**src/rtl/cpu_ctrl_sequencer_if.sv**
```systemverilog
// Control bus between the multi-cycle sequencer and the accumulator CPU datapath.
//
// Signals
//   Status into the sequencer : run, StageRegInstr_out, StageRegAddrMode_out, acc_zero
//                               (+ step when CTRL_SINGLE_STEP_EN is defined)
//   Strobes to the datapath   : ACC/ALU, data-RAM, fetch and PC controls, plus halted/illegal_op
//
// Modports
//   master : the sequencer (drives strobes, reads status)
//   slave  : the datapath / environment (drives status, reads strobes)
//
// Optional macro: CTRL_SINGLE_STEP_EN adds the step input.
interface cpu_ctrl_sequencer_if #(
    parameter int unsigned OPW   = 5,
    parameter int unsigned MODEW = 3
);
    logic             run;
    logic [OPW-1:0]   StageRegInstr_out;
    logic [MODEW-1:0] StageRegAddrMode_out;
    logic             acc_zero;
`ifdef CTRL_SINGLE_STEP_EN
    logic             step;
`endif

    logic ACCld_str;
    logic ACCinMUXselect;
    logic shiftercontrol;
    logic ALUinMUXselect;
    logic ALUcontrol_in;
    logic DataRAMenable;
    logic DataRAMread_en;
    logic DRAMaddrMUXselect;
    logic IndirectAddrRegld_str;
    logic InstrRAMenable;
    logic InstrRAMread_en;
    logic StageRegld_str;
    logic StageRegclr;
    logic PCounterInccontrol_in;
    logic PCounterControl;
    logic PCounterclr;
    logic halted;
    logic illegal_op;

    modport master (
`ifdef CTRL_SINGLE_STEP_EN
        input  step,
`endif
        input  run, StageRegInstr_out, StageRegAddrMode_out, acc_zero,
        output ACCld_str, ACCinMUXselect, shiftercontrol, ALUinMUXselect, ALUcontrol_in,
        output DataRAMenable, DataRAMread_en, DRAMaddrMUXselect, IndirectAddrRegld_str,
        output InstrRAMenable, InstrRAMread_en, StageRegld_str, StageRegclr,
        output PCounterInccontrol_in, PCounterControl, PCounterclr, halted, illegal_op
    );

    modport slave (
`ifdef CTRL_SINGLE_STEP_EN
        output step,
`endif
        output run, StageRegInstr_out, StageRegAddrMode_out, acc_zero,
        input  ACCld_str, ACCinMUXselect, shiftercontrol, ALUinMUXselect, ALUcontrol_in,
        input  DataRAMenable, DataRAMread_en, DRAMaddrMUXselect, IndirectAddrRegld_str,
        input  InstrRAMenable, InstrRAMread_en, StageRegld_str, StageRegclr,
        input  PCounterInccontrol_in, PCounterControl, PCounterclr, halted, illegal_op
    );
endinterface

```
**src/rtl/cpu_ctrl_sequencer.sv**
```systemverilog
// Multi-cycle control sequencer for the accumulator CPU datapath.
// Loops FETCH -> LOAD -> DECODE -> [INDIR] -> [MEMRD] -> EXEC until HLT, issuing the
// datapath strobes for each cycle. Every output is a register whose value is decided
// from the state being entered, so strobes line up exactly with the state they belong to.
//
// Ports
//   clk   : system clock, rising edge
//   reset : asynchronous active-low reset; all outputs 0 and state IDLE while low
//   ctrl  : cpu_ctrl_sequencer_if.master (status in, strobes out)
//
// Parameters
//   MEM_WAIT : extra wait cycles after every data-RAM read (0..7)
//   OPW      : opcode width
//   MODEW    : address-mode width
//
// Optional macro: CTRL_SINGLE_STEP_EN adds a PAUSE state after EXEC, released by a
// rising edge on ctrl.step.
module cpu_ctrl_sequencer #(
    parameter int unsigned MEM_WAIT = 0,
    parameter int unsigned OPW      = 5,
    parameter int unsigned MODEW    = 3
) (
    input logic                  clk,
    input logic                  reset,
    cpu_ctrl_sequencer_if.master ctrl
);

    localparam logic [OPW-1:0] OpNop = OPW'(5'h00);
    localparam logic [OPW-1:0] OpLda = OPW'(5'h01);
    localparam logic [OPW-1:0] OpSta = OPW'(5'h02);
    localparam logic [OPW-1:0] OpAdd = OPW'(5'h03);
    localparam logic [OPW-1:0] OpSub = OPW'(5'h04);
    localparam logic [OPW-1:0] OpShl = OPW'(5'h05);
    localparam logic [OPW-1:0] OpShr = OPW'(5'h06);
    localparam logic [OPW-1:0] OpIn  = OPW'(5'h07);
    localparam logic [OPW-1:0] OpOut = OPW'(5'h08);
    localparam logic [OPW-1:0] OpJmp = OPW'(5'h09);
    localparam logic [OPW-1:0] OpJz  = OPW'(5'h0A);
    localparam logic [OPW-1:0] OpHlt = OPW'(5'h1F);

    localparam logic [MODEW-1:0] ModeImm = MODEW'(0);
    localparam logic [MODEW-1:0] ModeDir = MODEW'(1);
    localparam logic [MODEW-1:0] ModeInd = MODEW'(2);

    typedef enum logic [3:0] {
        StIdle,
        StFetch,
        StLoad,
        StDecode,
        StIndir,
        StMemRd,
        StExec,
`ifdef CTRL_SINGLE_STEP_EN
        StPause,
`endif
        StHalt
    } state_t;

    typedef struct packed {
        logic ACCld_str;
        logic ACCinMUXselect;
        logic shiftercontrol;
        logic ALUinMUXselect;
        logic ALUcontrol_in;
        logic DataRAMenable;
        logic DataRAMread_en;
        logic DRAMaddrMUXselect;
        logic IndirectAddrRegld_str;
        logic InstrRAMenable;
        logic InstrRAMread_en;
        logic StageRegld_str;
        logic StageRegclr;
        logic PCounterInccontrol_in;
        logic PCounterControl;
        logic PCounterclr;
        logic halted;
        logic illegal_op;
    } strobes_t;

    state_t   state_q, state_d;
    logic [2:0] cnt_q, cnt_d;
    // Set by reset so the first clock after release is treated as the IDLE entry that
    // clears the PC; a later return to IDLE (run dropped) leaves the PC alone.
    logic     rstEntry_q;
    strobes_t strb_q, strb_d;

    logic [OPW-1:0]   opc;
    logic [MODEW-1:0] mode;
    logic isOperandOp, isSta, isHlt, isKnownOp, isIllegal;

    assign opc  = ctrl.StageRegInstr_out;
    assign mode = ctrl.StageRegAddrMode_out;

    always_comb begin
        isOperandOp = (opc == OpLda) || (opc == OpAdd) || (opc == OpSub);
        isSta       = (opc == OpSta);
        isHlt       = (opc == OpHlt);
        // 00..0A are contiguous, HLT is the only other legal code.
        isKnownOp   = (opc <= OpJz) || isHlt;
        isIllegal   = !isKnownOp || (isOperandOp && (mode > ModeInd));
    end

`ifdef CTRL_SINGLE_STEP_EN
    logic stepPrev_q;
    logic stepEdge;
    assign stepEdge = ctrl.step & ~stepPrev_q;
`endif

    // Next state and wait counter.
    always_comb begin
        state_d = state_q;
        cnt_d   = cnt_q;
        case (state_q)
            StIdle: begin
                if (!rstEntry_q && ctrl.run) state_d = StFetch;
            end
            StFetch:  state_d = StLoad;
            StLoad:   state_d = StDecode;
            StDecode: begin
                if (isIllegal) begin
                    state_d = StExec;
                end else if (mode == ModeInd && (isOperandOp || isSta)) begin
                    state_d = StIndir;
                end else if (mode == ModeDir && isOperandOp) begin
                    state_d = StMemRd;
                end else begin
                    state_d = StExec;
                end
            end
            // STA only needs the pointer; it writes in EXEC and never reads data.
            StIndir:  state_d = isOperandOp ? StMemRd : StExec;
            StMemRd: begin
                if (cnt_q == 3'd0) state_d = StExec;
                else               cnt_d = cnt_q - 3'd1;
            end
            StExec: begin
                if (isHlt) begin
                    state_d = StHalt;
                end else begin
`ifdef CTRL_SINGLE_STEP_EN
                    state_d = StPause;
`else
                    state_d = ctrl.run ? StFetch : StIdle;
`endif
                end
            end
`ifdef CTRL_SINGLE_STEP_EN
            StPause: begin
                if (stepEdge) state_d = ctrl.run ? StFetch : StIdle;
            end
`endif
            StHalt:  state_d = StHalt;
            default: state_d = StIdle;
        endcase
        if (rstEntry_q) state_d = StIdle;
        if (state_d == StMemRd && state_q != StMemRd) cnt_d = 3'(MEM_WAIT);
    end

    // Strobes for the state being entered; registered below.
    always_comb begin
        strb_d            = '0;
        strb_d.illegal_op = strb_q.illegal_op;
        case (state_d)
            StIdle: begin
                strb_d.StageRegclr = (state_q != StIdle) || rstEntry_q;
                strb_d.PCounterclr = rstEntry_q;
            end
            StFetch: begin
                strb_d.InstrRAMenable  = 1'b1;
                strb_d.InstrRAMread_en = 1'b1;
            end
            StLoad: strb_d.StageRegld_str = 1'b1;
            StIndir: begin
                strb_d.DataRAMenable         = 1'b1;
                strb_d.DataRAMread_en        = 1'b1;
                strb_d.IndirectAddrRegld_str = 1'b1;
            end
            StMemRd: begin
                strb_d.DataRAMenable     = 1'b1;
                strb_d.DataRAMread_en    = 1'b1;
                strb_d.DRAMaddrMUXselect = (mode == ModeInd);
            end
            StExec: begin
                if (isIllegal) begin
                    strb_d.PCounterInccontrol_in = 1'b1;
                    strb_d.illegal_op            = 1'b1;
                end else begin
                    strb_d.PCounterInccontrol_in = 1'b1;
                    case (opc)
                        OpLda: begin
                            strb_d.ACCld_str      = 1'b1;
                            strb_d.ALUinMUXselect = (mode != ModeImm);
                        end
                        OpSta: begin
                            strb_d.DataRAMenable     = 1'b1;
                            strb_d.DRAMaddrMUXselect = (mode == ModeInd);
                        end
                        OpAdd: strb_d.ACCld_str = 1'b1;
                        OpSub: begin
                            strb_d.ACCld_str     = 1'b1;
                            strb_d.ALUcontrol_in = 1'b1;
                        end
                        OpShl: strb_d.ACCld_str = 1'b1;
                        OpShr: begin
                            strb_d.ACCld_str      = 1'b1;
                            strb_d.shiftercontrol = 1'b1;
                        end
                        OpIn: begin
                            strb_d.ACCld_str      = 1'b1;
                            strb_d.ACCinMUXselect = 1'b1;
                        end
                        OpJmp: begin
                            strb_d.PCounterInccontrol_in = 1'b0;
                            strb_d.PCounterControl       = 1'b1;
                        end
                        OpJz: begin
                            strb_d.PCounterInccontrol_in = ~ctrl.acc_zero;
                            strb_d.PCounterControl       = ctrl.acc_zero;
                        end
                        OpHlt: strb_d.PCounterInccontrol_in = 1'b0;
                        OpNop, OpOut: ;
                        default: ;
                    endcase
                end
            end
            StHalt:  strb_d.halted = 1'b1;
            default: ;
        endcase
    end

    always_ff @(posedge clk or negedge reset) begin
        if (!reset) begin
            state_q    <= StIdle;
            cnt_q      <= 3'd0;
            rstEntry_q <= 1'b1;
            strb_q     <= '0;
        end else begin
            state_q    <= state_d;
            cnt_q      <= cnt_d;
            rstEntry_q <= 1'b0;
            strb_q     <= strb_d;
        end
    end

`ifdef CTRL_SINGLE_STEP_EN
    always_ff @(posedge clk or negedge reset) begin
        if (!reset) stepPrev_q <= 1'b0;
        else        stepPrev_q <= ctrl.step;
    end
`endif

    assign ctrl.ACCld_str             = strb_q.ACCld_str;
    assign ctrl.ACCinMUXselect        = strb_q.ACCinMUXselect;
    assign ctrl.shiftercontrol        = strb_q.shiftercontrol;
    assign ctrl.ALUinMUXselect        = strb_q.ALUinMUXselect;
    assign ctrl.ALUcontrol_in         = strb_q.ALUcontrol_in;
    assign ctrl.DataRAMenable         = strb_q.DataRAMenable;
    assign ctrl.DataRAMread_en        = strb_q.DataRAMread_en;
    assign ctrl.DRAMaddrMUXselect     = strb_q.DRAMaddrMUXselect;
    assign ctrl.IndirectAddrRegld_str = strb_q.IndirectAddrRegld_str;
    assign ctrl.InstrRAMenable        = strb_q.InstrRAMenable;
    assign ctrl.InstrRAMread_en       = strb_q.InstrRAMread_en;
    assign ctrl.StageRegld_str        = strb_q.StageRegld_str;
    assign ctrl.StageRegclr           = strb_q.StageRegclr;
    assign ctrl.PCounterInccontrol_in = strb_q.PCounterInccontrol_in;
    assign ctrl.PCounterControl       = strb_q.PCounterControl;
    assign ctrl.PCounterclr           = strb_q.PCounterclr;
    assign ctrl.halted                = strb_q.halted;
    assign ctrl.illegal_op            = strb_q.illegal_op;

endmodule

```
**src/flat_wrapper.sv**
```systemverilog
// flat-port wrapper written by rule: the top's interface ports become plain ports
module cpu_ctrl_sequencer_flat 
#(
    parameter int unsigned MEM_WAIT = 0,
    parameter int unsigned OPW      = 5,
    parameter int unsigned MODEW    = 3
)
  (clk, reset, ctrl_run, ctrl_StageRegInstr_out, ctrl_StageRegAddrMode_out, ctrl_acc_zero, ctrl_ACCld_str, ctrl_ACCinMUXselect, ctrl_shiftercontrol, ctrl_ALUinMUXselect, ctrl_ALUcontrol_in, ctrl_DataRAMenable, ctrl_DataRAMread_en, ctrl_DRAMaddrMUXselect, ctrl_IndirectAddrRegld_str, ctrl_InstrRAMenable, ctrl_InstrRAMread_en, ctrl_StageRegld_str, ctrl_StageRegclr, ctrl_PCounterInccontrol_in, ctrl_PCounterControl, ctrl_PCounterclr, ctrl_halted, ctrl_illegal_op);
  cpu_ctrl_sequencer_if #(.OPW(OPW), .MODEW(MODEW)) ctrl_i ();
  input logic clk;
  input logic reset;
  input wire logic [$bits(ctrl_i.run)-1:0] ctrl_run;
  input wire logic [$bits(ctrl_i.StageRegInstr_out)-1:0] ctrl_StageRegInstr_out;
  input wire logic [$bits(ctrl_i.StageRegAddrMode_out)-1:0] ctrl_StageRegAddrMode_out;
  input wire logic [$bits(ctrl_i.acc_zero)-1:0] ctrl_acc_zero;
  output wire logic [$bits(ctrl_i.ACCld_str)-1:0] ctrl_ACCld_str;
  output wire logic [$bits(ctrl_i.ACCinMUXselect)-1:0] ctrl_ACCinMUXselect;
  output wire logic [$bits(ctrl_i.shiftercontrol)-1:0] ctrl_shiftercontrol;
  output wire logic [$bits(ctrl_i.ALUinMUXselect)-1:0] ctrl_ALUinMUXselect;
  output wire logic [$bits(ctrl_i.ALUcontrol_in)-1:0] ctrl_ALUcontrol_in;
  output wire logic [$bits(ctrl_i.DataRAMenable)-1:0] ctrl_DataRAMenable;
  output wire logic [$bits(ctrl_i.DataRAMread_en)-1:0] ctrl_DataRAMread_en;
  output wire logic [$bits(ctrl_i.DRAMaddrMUXselect)-1:0] ctrl_DRAMaddrMUXselect;
  output wire logic [$bits(ctrl_i.IndirectAddrRegld_str)-1:0] ctrl_IndirectAddrRegld_str;
  output wire logic [$bits(ctrl_i.InstrRAMenable)-1:0] ctrl_InstrRAMenable;
  output wire logic [$bits(ctrl_i.InstrRAMread_en)-1:0] ctrl_InstrRAMread_en;
  output wire logic [$bits(ctrl_i.StageRegld_str)-1:0] ctrl_StageRegld_str;
  output wire logic [$bits(ctrl_i.StageRegclr)-1:0] ctrl_StageRegclr;
  output wire logic [$bits(ctrl_i.PCounterInccontrol_in)-1:0] ctrl_PCounterInccontrol_in;
  output wire logic [$bits(ctrl_i.PCounterControl)-1:0] ctrl_PCounterControl;
  output wire logic [$bits(ctrl_i.PCounterclr)-1:0] ctrl_PCounterclr;
  output wire logic [$bits(ctrl_i.halted)-1:0] ctrl_halted;
  output wire logic [$bits(ctrl_i.illegal_op)-1:0] ctrl_illegal_op;
  assign ctrl_i.run = ctrl_run;
  assign ctrl_i.StageRegInstr_out = ctrl_StageRegInstr_out;
  assign ctrl_i.StageRegAddrMode_out = ctrl_StageRegAddrMode_out;
  assign ctrl_i.acc_zero = ctrl_acc_zero;
  assign ctrl_ACCld_str = ctrl_i.ACCld_str;
  assign ctrl_ACCinMUXselect = ctrl_i.ACCinMUXselect;
  assign ctrl_shiftercontrol = ctrl_i.shiftercontrol;
  assign ctrl_ALUinMUXselect = ctrl_i.ALUinMUXselect;
  assign ctrl_ALUcontrol_in = ctrl_i.ALUcontrol_in;
  assign ctrl_DataRAMenable = ctrl_i.DataRAMenable;
  assign ctrl_DataRAMread_en = ctrl_i.DataRAMread_en;
  assign ctrl_DRAMaddrMUXselect = ctrl_i.DRAMaddrMUXselect;
  assign ctrl_IndirectAddrRegld_str = ctrl_i.IndirectAddrRegld_str;
  assign ctrl_InstrRAMenable = ctrl_i.InstrRAMenable;
  assign ctrl_InstrRAMread_en = ctrl_i.InstrRAMread_en;
  assign ctrl_StageRegld_str = ctrl_i.StageRegld_str;
  assign ctrl_StageRegclr = ctrl_i.StageRegclr;
  assign ctrl_PCounterInccontrol_in = ctrl_i.PCounterInccontrol_in;
  assign ctrl_PCounterControl = ctrl_i.PCounterControl;
  assign ctrl_PCounterclr = ctrl_i.PCounterclr;
  assign ctrl_halted = ctrl_i.halted;
  assign ctrl_illegal_op = ctrl_i.illegal_op;
  cpu_ctrl_sequencer #(.MEM_WAIT(MEM_WAIT), .OPW(OPW), .MODEW(MODEW)) u_core (.clk(clk), .reset(reset), .ctrl(ctrl_i));
endmodule
```
**config.mk**
```make
export PLATFORM = asap7
export DESIGN_NAME = cpu_ctrl_sequencer_flat
export DESIGN_NICKNAME = d
export VERILOG_FILES = /design/src/rtl/cpu_ctrl_sequencer_if.sv /design/src/rtl/cpu_ctrl_sequencer.sv /design/src/flat_wrapper.sv
export SDC_FILE = /design/constraint.sdc
export NUM_CORES = 1
export LEC_CHECK = 0
export BUFFER_PORTS_ARGS = -buffer_cell BUFx2_ASAP7_75t_R
export CAP_MARGIN = 20
export CORE_MARGIN = 2
export CORE_UTILIZATION = 45
export CORNER = BC
export CTS_BUF_LIST = BUFx8_ASAP7_75t_R
export DETAILED_ROUTE_END_ITERATION = 12
export GPL_ROUTABILITY_DRIVEN = 1
export PLACE_DENSITY_LB_ADDON = 0.2
export SLEW_MARGIN = 20
export SYNTH_ARGS = -nofsm -noshare
export SYNTH_HDL_FRONTEND = slang
export SYNTH_SLANG_ARGS = --single-unit
```
**constraint.sdc**
```tcl
# times in ps, capacitances in fF
create_clock -name clk -period 270 [get_ports clk]
set_input_delay 54 -clock clk [delete_from_list [all_inputs] [get_ports clk]]
set_output_delay 54 -clock clk [all_outputs]
set_load 2 [all_outputs]
```
---- Word-level counts from Yosys, hierarchy flattened ----
Index checks and enable logic that the tools add are counted.
Widths: inputs -> output; s select.
word-level totals
  register bits after elaboration ......... 26
  output and inout bits ................... 18
  logic and storage cells ................. 113
cells by class
  eq/ne operators ......................... 27
  magnitude comparators ................... 2
  bitwise logic cells ..................... 1
  reductions and logical operators ........ 24
  add/subtract/negate cells ............... 1
  mux-type cells .......................... 37
operator list
  cell                number
  $eq 4x3->1 const B  8
  $pmux 4 s8          1
  $mux 4              6
  $eq 5x3->1 const B  4
  $mux 1              17
  $eq 4x2->1 const B  3
  $eq 5x2->1 const B  2
  $eq 5x4->1 const B  2
  $mux 3              3
  $eq 4x1->1 const B  2
  $logic_not 4->1     2
  $mux 2              4
  $pmux 1 s2          4
  $logic_or 1x1->1    6
  $mux 6              1
  $reduce_or 6->1     1
  $eq 5x1->1 const B  1
  $eq 5x5->1 const B  1
  $le 5x4->1 const B  1
  $logic_and 1x1->1   5
  $mux 5              1
  $ne 4x3->1 const B  1
  $reduce_and 2->1    2
  $reduce_bool 4->1   1
  other kinds (11)    13

---- Depth between registers and ports, before layout ----
  depth in word-level cells ............... 13
  gate-level depth with buffers ........... 9
  mapped depth without buffers ............ 7

---- Worst setup path after synthesis ----
Ideal clock, no wire load.
  path kind ............................... input-to-reg
  start ................................... in ctrl_StageRegInstr_out[0]
  end ..................................... reg u_core.strb_q, in the netlist u_core.ctrl.ALUinMUXselect
  buffers on the path ..................... 2
  required time ........................... 254.9 ps
  stages .................................. 9
  data arrival time ....................... 223.9 ps
  library setup time ...................... 15.1 ps
  slack ................................... 31.0 ps
  cells stage by stage .................... BUFx6f > AND5x2 > OR3x1 > NAND2x1 > AO221x1 > AO21x1 > BUFx6f > AND4x1 > AND5x1
RTL lines
  what                  line                       text
  start, declared       flat_wrapper.sv:13         input wire logic [$bits(ctrl_i.StageRegInstr_out)-1:0] ctrl_StageRegInstr_out;
  end signal, assigned  cpu_ctrl_sequencer.sv:241  strb_q <= strb_d;
  end, declared         cpu_ctrl_sequencer.sv:85   strobes_t strb_q, strb_d;

---- Worst setup path after layout ----
  start ................................... reg u_core.state_q[0]
  end ..................................... reg u_core.strb_q, in the netlist u_core.ctrl.InstrRAMenable
between the ends
  cells in the longest elaborated chain, start to end .. 5
  elaborated cells on any way between the ends .. 14
  those cells by class .................... 8 x eq/ne; 5 x mux; 1 x reduce/logical
RTL lines
  what                                line                       text
  start, declared                     cpu_ctrl_sequencer.sv:80   state_t state_q, state_d;
  start signal, assigned              cpu_ctrl_sequencer.sv:233  state_q <= StIdle;
  start signal, assigned              cpu_ctrl_sequencer.sv:238  state_q <= state_d;
  $eq 4x3->1 (tied with other cells)  cpu_ctrl_sequencer.sv:113  case (state_q)
  $pmux 4 s8 *                        cpu_ctrl_sequencer.sv:113
  $mux 4 *                            cpu_ctrl_sequencer.sv:155  if (rstEntry_q) state_d = StIdle;
  $eq 4x1->1 *                        cpu_ctrl_sequencer.sv:163  case (state_d)
  $mux 2 *                            cpu_ctrl_sequencer.sv:163
Mark *: on every way between the ends. The rest lies on a longest branch, timed or not.
A chain may end at the register's enable or synchronous reset.

==> flow_metrics.env <==
export IMPL_status="finished, final reports clean"
export IMPL_cts_setup_buffers=0
export IMPL_clock_tree_buffer_depth=2
export IMPL_drc_violation_count_after_routing=0
export IMPL_dpl_cell_area_um2=24.55
export IMPL_finalWeightedCongestion=0.5118
export IMPL_fill_cells=243
export IMPL_ff2ff_path_depth=8
export IMPL_hold_class="in -> async"
export IMPL_async_flop_share_pct=100.0
export IMPL_cell_accounting_for_the_most_synthesized_area="DFFASRHQNx1_ASAP7_75t_R"
export IMPL_number_of_antenna_repair_diodes=0
export IMPL_worst_slew_pin_transition_ps=76.65
export IMPL_regToRegStartpoint="u_core.state_q[0]"
export IMPL_synth_ff_type="DFFASRHQNx1_ASAP7_75t_R"
export IMPL_routedLengthm2_um=147
export IMPL_startpoint_class_of_the_critical_path="flip-flop"
export IMPL_post_route_cell_area_um2=25.25
export IMPL_end_kind="flip-flop"
export IMPL_core_region_area_um2=42.69
export IMPL_drt_vias_per_instance=5.778
export IMPL_final_setup_skew_ps=1.053
export IMPL_post_route_cells_drive_above_1_share_pct=31.10
export IMPL_die_y_um=10.69
export IMPL_ir_worst_vdd_v=0.003320
export IMPL_clkSinkCount=24
export IMPL_cts_repair_resize_count=0
export IMPL_netlist_cell_type_count=29
export IMPL_combined_area_of_the_multi_input_logic_cells_um2=8.792
export IMPL_timing_reg2reg_setup_slack_ps=26
export IMPL_grt_pass1_wl_um=650
export IMPL_seq_area_um2=9.098
export IMPL_worst_ep_arrival_time_ps=265
export IMPL_gr_total_overflow=0
export IMPL_place_detailed_hpwl_um=328.6
export IMPL_finalSetupViolations=0
export IMPL_ctsHoldBuffers=0
export IMPL_initial_core_util_pct=47.20
export IMPL_period_needed_ps=244.1
export IMPL_cts_root_buf="BUFx8_ASAP7_75t_R"
export IMPL_insertion_delay_ps=34
export IMPL_critical_path_peak_fanout=7
export IMPL_synthTopCellsByArea="DFFASRHQNx1_ASAP7_75t_R, AND3x1_ASAP7_75t_R, INVx1_ASAP7_75t_R, NOR2x1_ASAP7_75t_R, AO21x1_ASAP7_75t_R"
export IMPL_crit_slowest_cell="DFFASRHQNx1_ASAP7_75t_R"
export IMPL_areaGrowthSynthToFinish_pct=25.32
export IMPL_post_synth_inst_count=153
export IMPL_detail_route_wl_per_cell_um=1.549
export IMPL_report_final_hold_viol_count=0
export IMPL_max_slew_margin_rel_pct=76.05
export IMPL_yosys_warnings=1
export IMPL_post_synth_cell_area_avg_um2=0.1317
export IMPL_finish_utilization_pct=59.15
export IMPL_place_port_buffers=29
export IMPL_routed_wire_length_um=398
export IMPL_layout_top_registers="u_core.cnt_q: 3 flops, u_core.state_q: 3 flops"
export IMPL_power_density_mw_per_mm2=12580
export IMPL_htree_levels=1
export IMPL_clk_pin_slew_ps=13
export IMPL_drv_cap=0
export IMPL_worst_setup_path_type="reg -> reg"
export IMPL_count_of_nets_left_with_antenna_violations_after_detail_routing=0
export IMPL_post_synth_instance_area_um2=20.15
export IMPL_tritoncts="done"
export IMPL_post_route_worst_setup_slack_ps=25.93
export IMPL_grt_start_max_net_pins=25
export IMPL_track_usage_pct=4.361
export IMPL_layout_nets=222
export IMPL_dr_wl_m3_um=203
export IMPL_cts_buffers=3
export IMPL_maxSlewViolCount=0
export IMPL_power_leakage_nw=11.70
export IMPL_fp_dieArea_um2=114.3
export IMPL_fmax_mhz=4097
export IMPL_dieWidth_um=10.69
export IMPL_worstReg2RegEnd="u_core.ctrl.InstrRAMenable"
export IMPL_seq_area_frac_synth_pct=45.15
export IMPL_minimum_setup_slack_after_placement_ps=16.29
export IMPL_design_portCount=30
export IMPL_finalPower_mw=0.3176
export IMPL_synth_top_area_share_pct=45.15
export IMPL_max_stage_delay_ps=54
export IMPL_setup_total_negative_slack_ps=0
export IMPL_worstPathRequired_ps=291
export IMPL_drt_first_iter_violations=74
export IMPL_path_cells="INVx1 -> OA211x2 -> AO21x1 -> AO221x1 -> AO21x1 -> BUFx3 -> INVx1 -> AND3x1"
export IMPL_vias=1485
export IMPL_rows=24
export IMPL_first_global_vias=1411
export IMPL_final_clock_period_utilization_by_the_worst_path_pct=90.39
export IMPL_detailroute_wirelength_m4_um=31
export IMPL_firstDrtPassIters=2
export IMPL_yosys_register_bits=24
export IMPL_rsz0062_at_grt="no"
[power breakdown]
part / internal [mW] / switching, mW / total [mW] / leakage, nW
registers: 0.0984 / 0.00594 / 0.104 / 2.50
clock network: 0.0671 / 0.0410 / 0.108 / 0.609
logic: 0.0445 / 0.0606 / 0.105 / 8.59
[cell usage after synthesis, types with 2 or more instances]
library cell / count
AND2x2_ASAP7_75t_R: 8
AND3x1_ASAP7_75t_R: 16
AND4x1_ASAP7_75t_R: 5
AND5x1_ASAP7_75t_R: 2
AO21x1_ASAP7_75t_R: 10
AO221x1_ASAP7_75t_R: 2
AO22x1_ASAP7_75t_R: 2
BUFx2_ASAP7_75t_R: 2
BUFx6f_ASAP7_75t_R: 2
DFFASRHQNx1_ASAP7_75t_R: 24
INVx1_ASAP7_75t_R: 31
INVx2_ASAP7_75t_R: 3
NAND2x1_ASAP7_75t_R: 4
NOR2x1_ASAP7_75t_R: 11
OA211x2_ASAP7_75t_R: 4
OA21x2_ASAP7_75t_R: 6
OR2x2_ASAP7_75t_R: 3
OR3x1_ASAP7_75t_R: 6
OR4x1_ASAP7_75t_R: 2
[cell families after synthesis]
group                  Yosys count  share of synthesized area (%)
and+or+nand+nor                 58                          26.99
buffers and inverters           40                          10.78
AOI/OAI and AO/OA               29                          16.64
DFF                             24                          45.15
other                            2                         0.4342
[per-layer routing]
| layer | track usage (%) | up-vias | share of wire (%) |
|---|---|---|---|
| M5 | 1.622 | 0 | 4.0 |
| M2 | 9.498 | 803 | 37 |
| M7 | 0 | - | 0 |
| M4 | 1.110 | 14 | 7.8 |
| M1 | - | 591 | - |
| M6 | 0 | 0 | 0 |
| M3 | 8.895 | 77 | 51 |
[per-stage QoR]
step                std cells  hold slack [ps]
floorplan                 176            28.21
global placement          253            46.80
detailed placement        253            47.07
CTS                       257            30.41
global route              257            30.37
finish                    257            29.48
[worst max-delay path, delay by kind of cell, from the launching register on]
family                 cells  cell delay [ps]
AOI/OAI and AO/OA          4               98
buffers and inverters      3               58
DFF                        1               54
and+or+nand+nor            1               19
[placed cells by master, fill, tap and decap left out, types with 3 or more instances in the layout]
cell type                count
INVx1_ASAP7_75t_R           31
BUFx2_ASAP7_75t_R           29
DFFASRHQNx1_ASAP7_75t_R     24
TIEHIx1_ASAP7_75t_R         24
AND3x1_ASAP7_75t_R          16
NOR2x1_ASAP7_75t_R          11
AO21x1_ASAP7_75t_R          10
AND2x2_ASAP7_75t_R           8
OA21x2_ASAP7_75t_R           6
OR3x1_ASAP7_75t_R            6
BUFx3_ASAP7_75t_R            6
AND4x1_ASAP7_75t_R           5
NAND2x1_ASAP7_75t_R          4
OA211x2_ASAP7_75t_R          4
BUFx8_ASAP7_75t_R            4
INVx2_ASAP7_75t_R            3
OR2x2_ASAP7_75t_R            3
[cell type report]
type / count / area share, %
flip-flops and latches: 24 / 36.03
multi-input cells: 87 / 34.82
repair buffers: 35 / 10.45
clock buffers: 4 / 2.771
well taps: 48 / 5.543
tie cells: 25 / 4.330
inverters: 34 / 6.062
[how the worst max path moves through the flow]
stage | start | cells after the start | endpoint | slack (ps)
3_5_place_dp | ctrl_StageRegInstr_out[2] | 8 | u_core.ctrl.ALUinMUXselect | 16
4_1_cts | u_core.state_q[0] | 8 | u_core.ctrl.InstrRAMenable | 29
5_1_grt | u_core.state_q[0] | 8 | u_core.ctrl.InstrRAMenable | 21
3_3_place_gp | ctrl_StageRegInstr_out[2] | 8 | u_core.ctrl.ALUinMUXselect | 19
2_1_floorplan | ctrl_StageRegInstr_out[0] | 9 | u_core.ctrl.ALUinMUXselect | 31
6_report | u_core.state_q[0] | 8 | u_core.ctrl.InstrRAMenable | 26
Note: power is estimated with default switching activity, not from simulation.
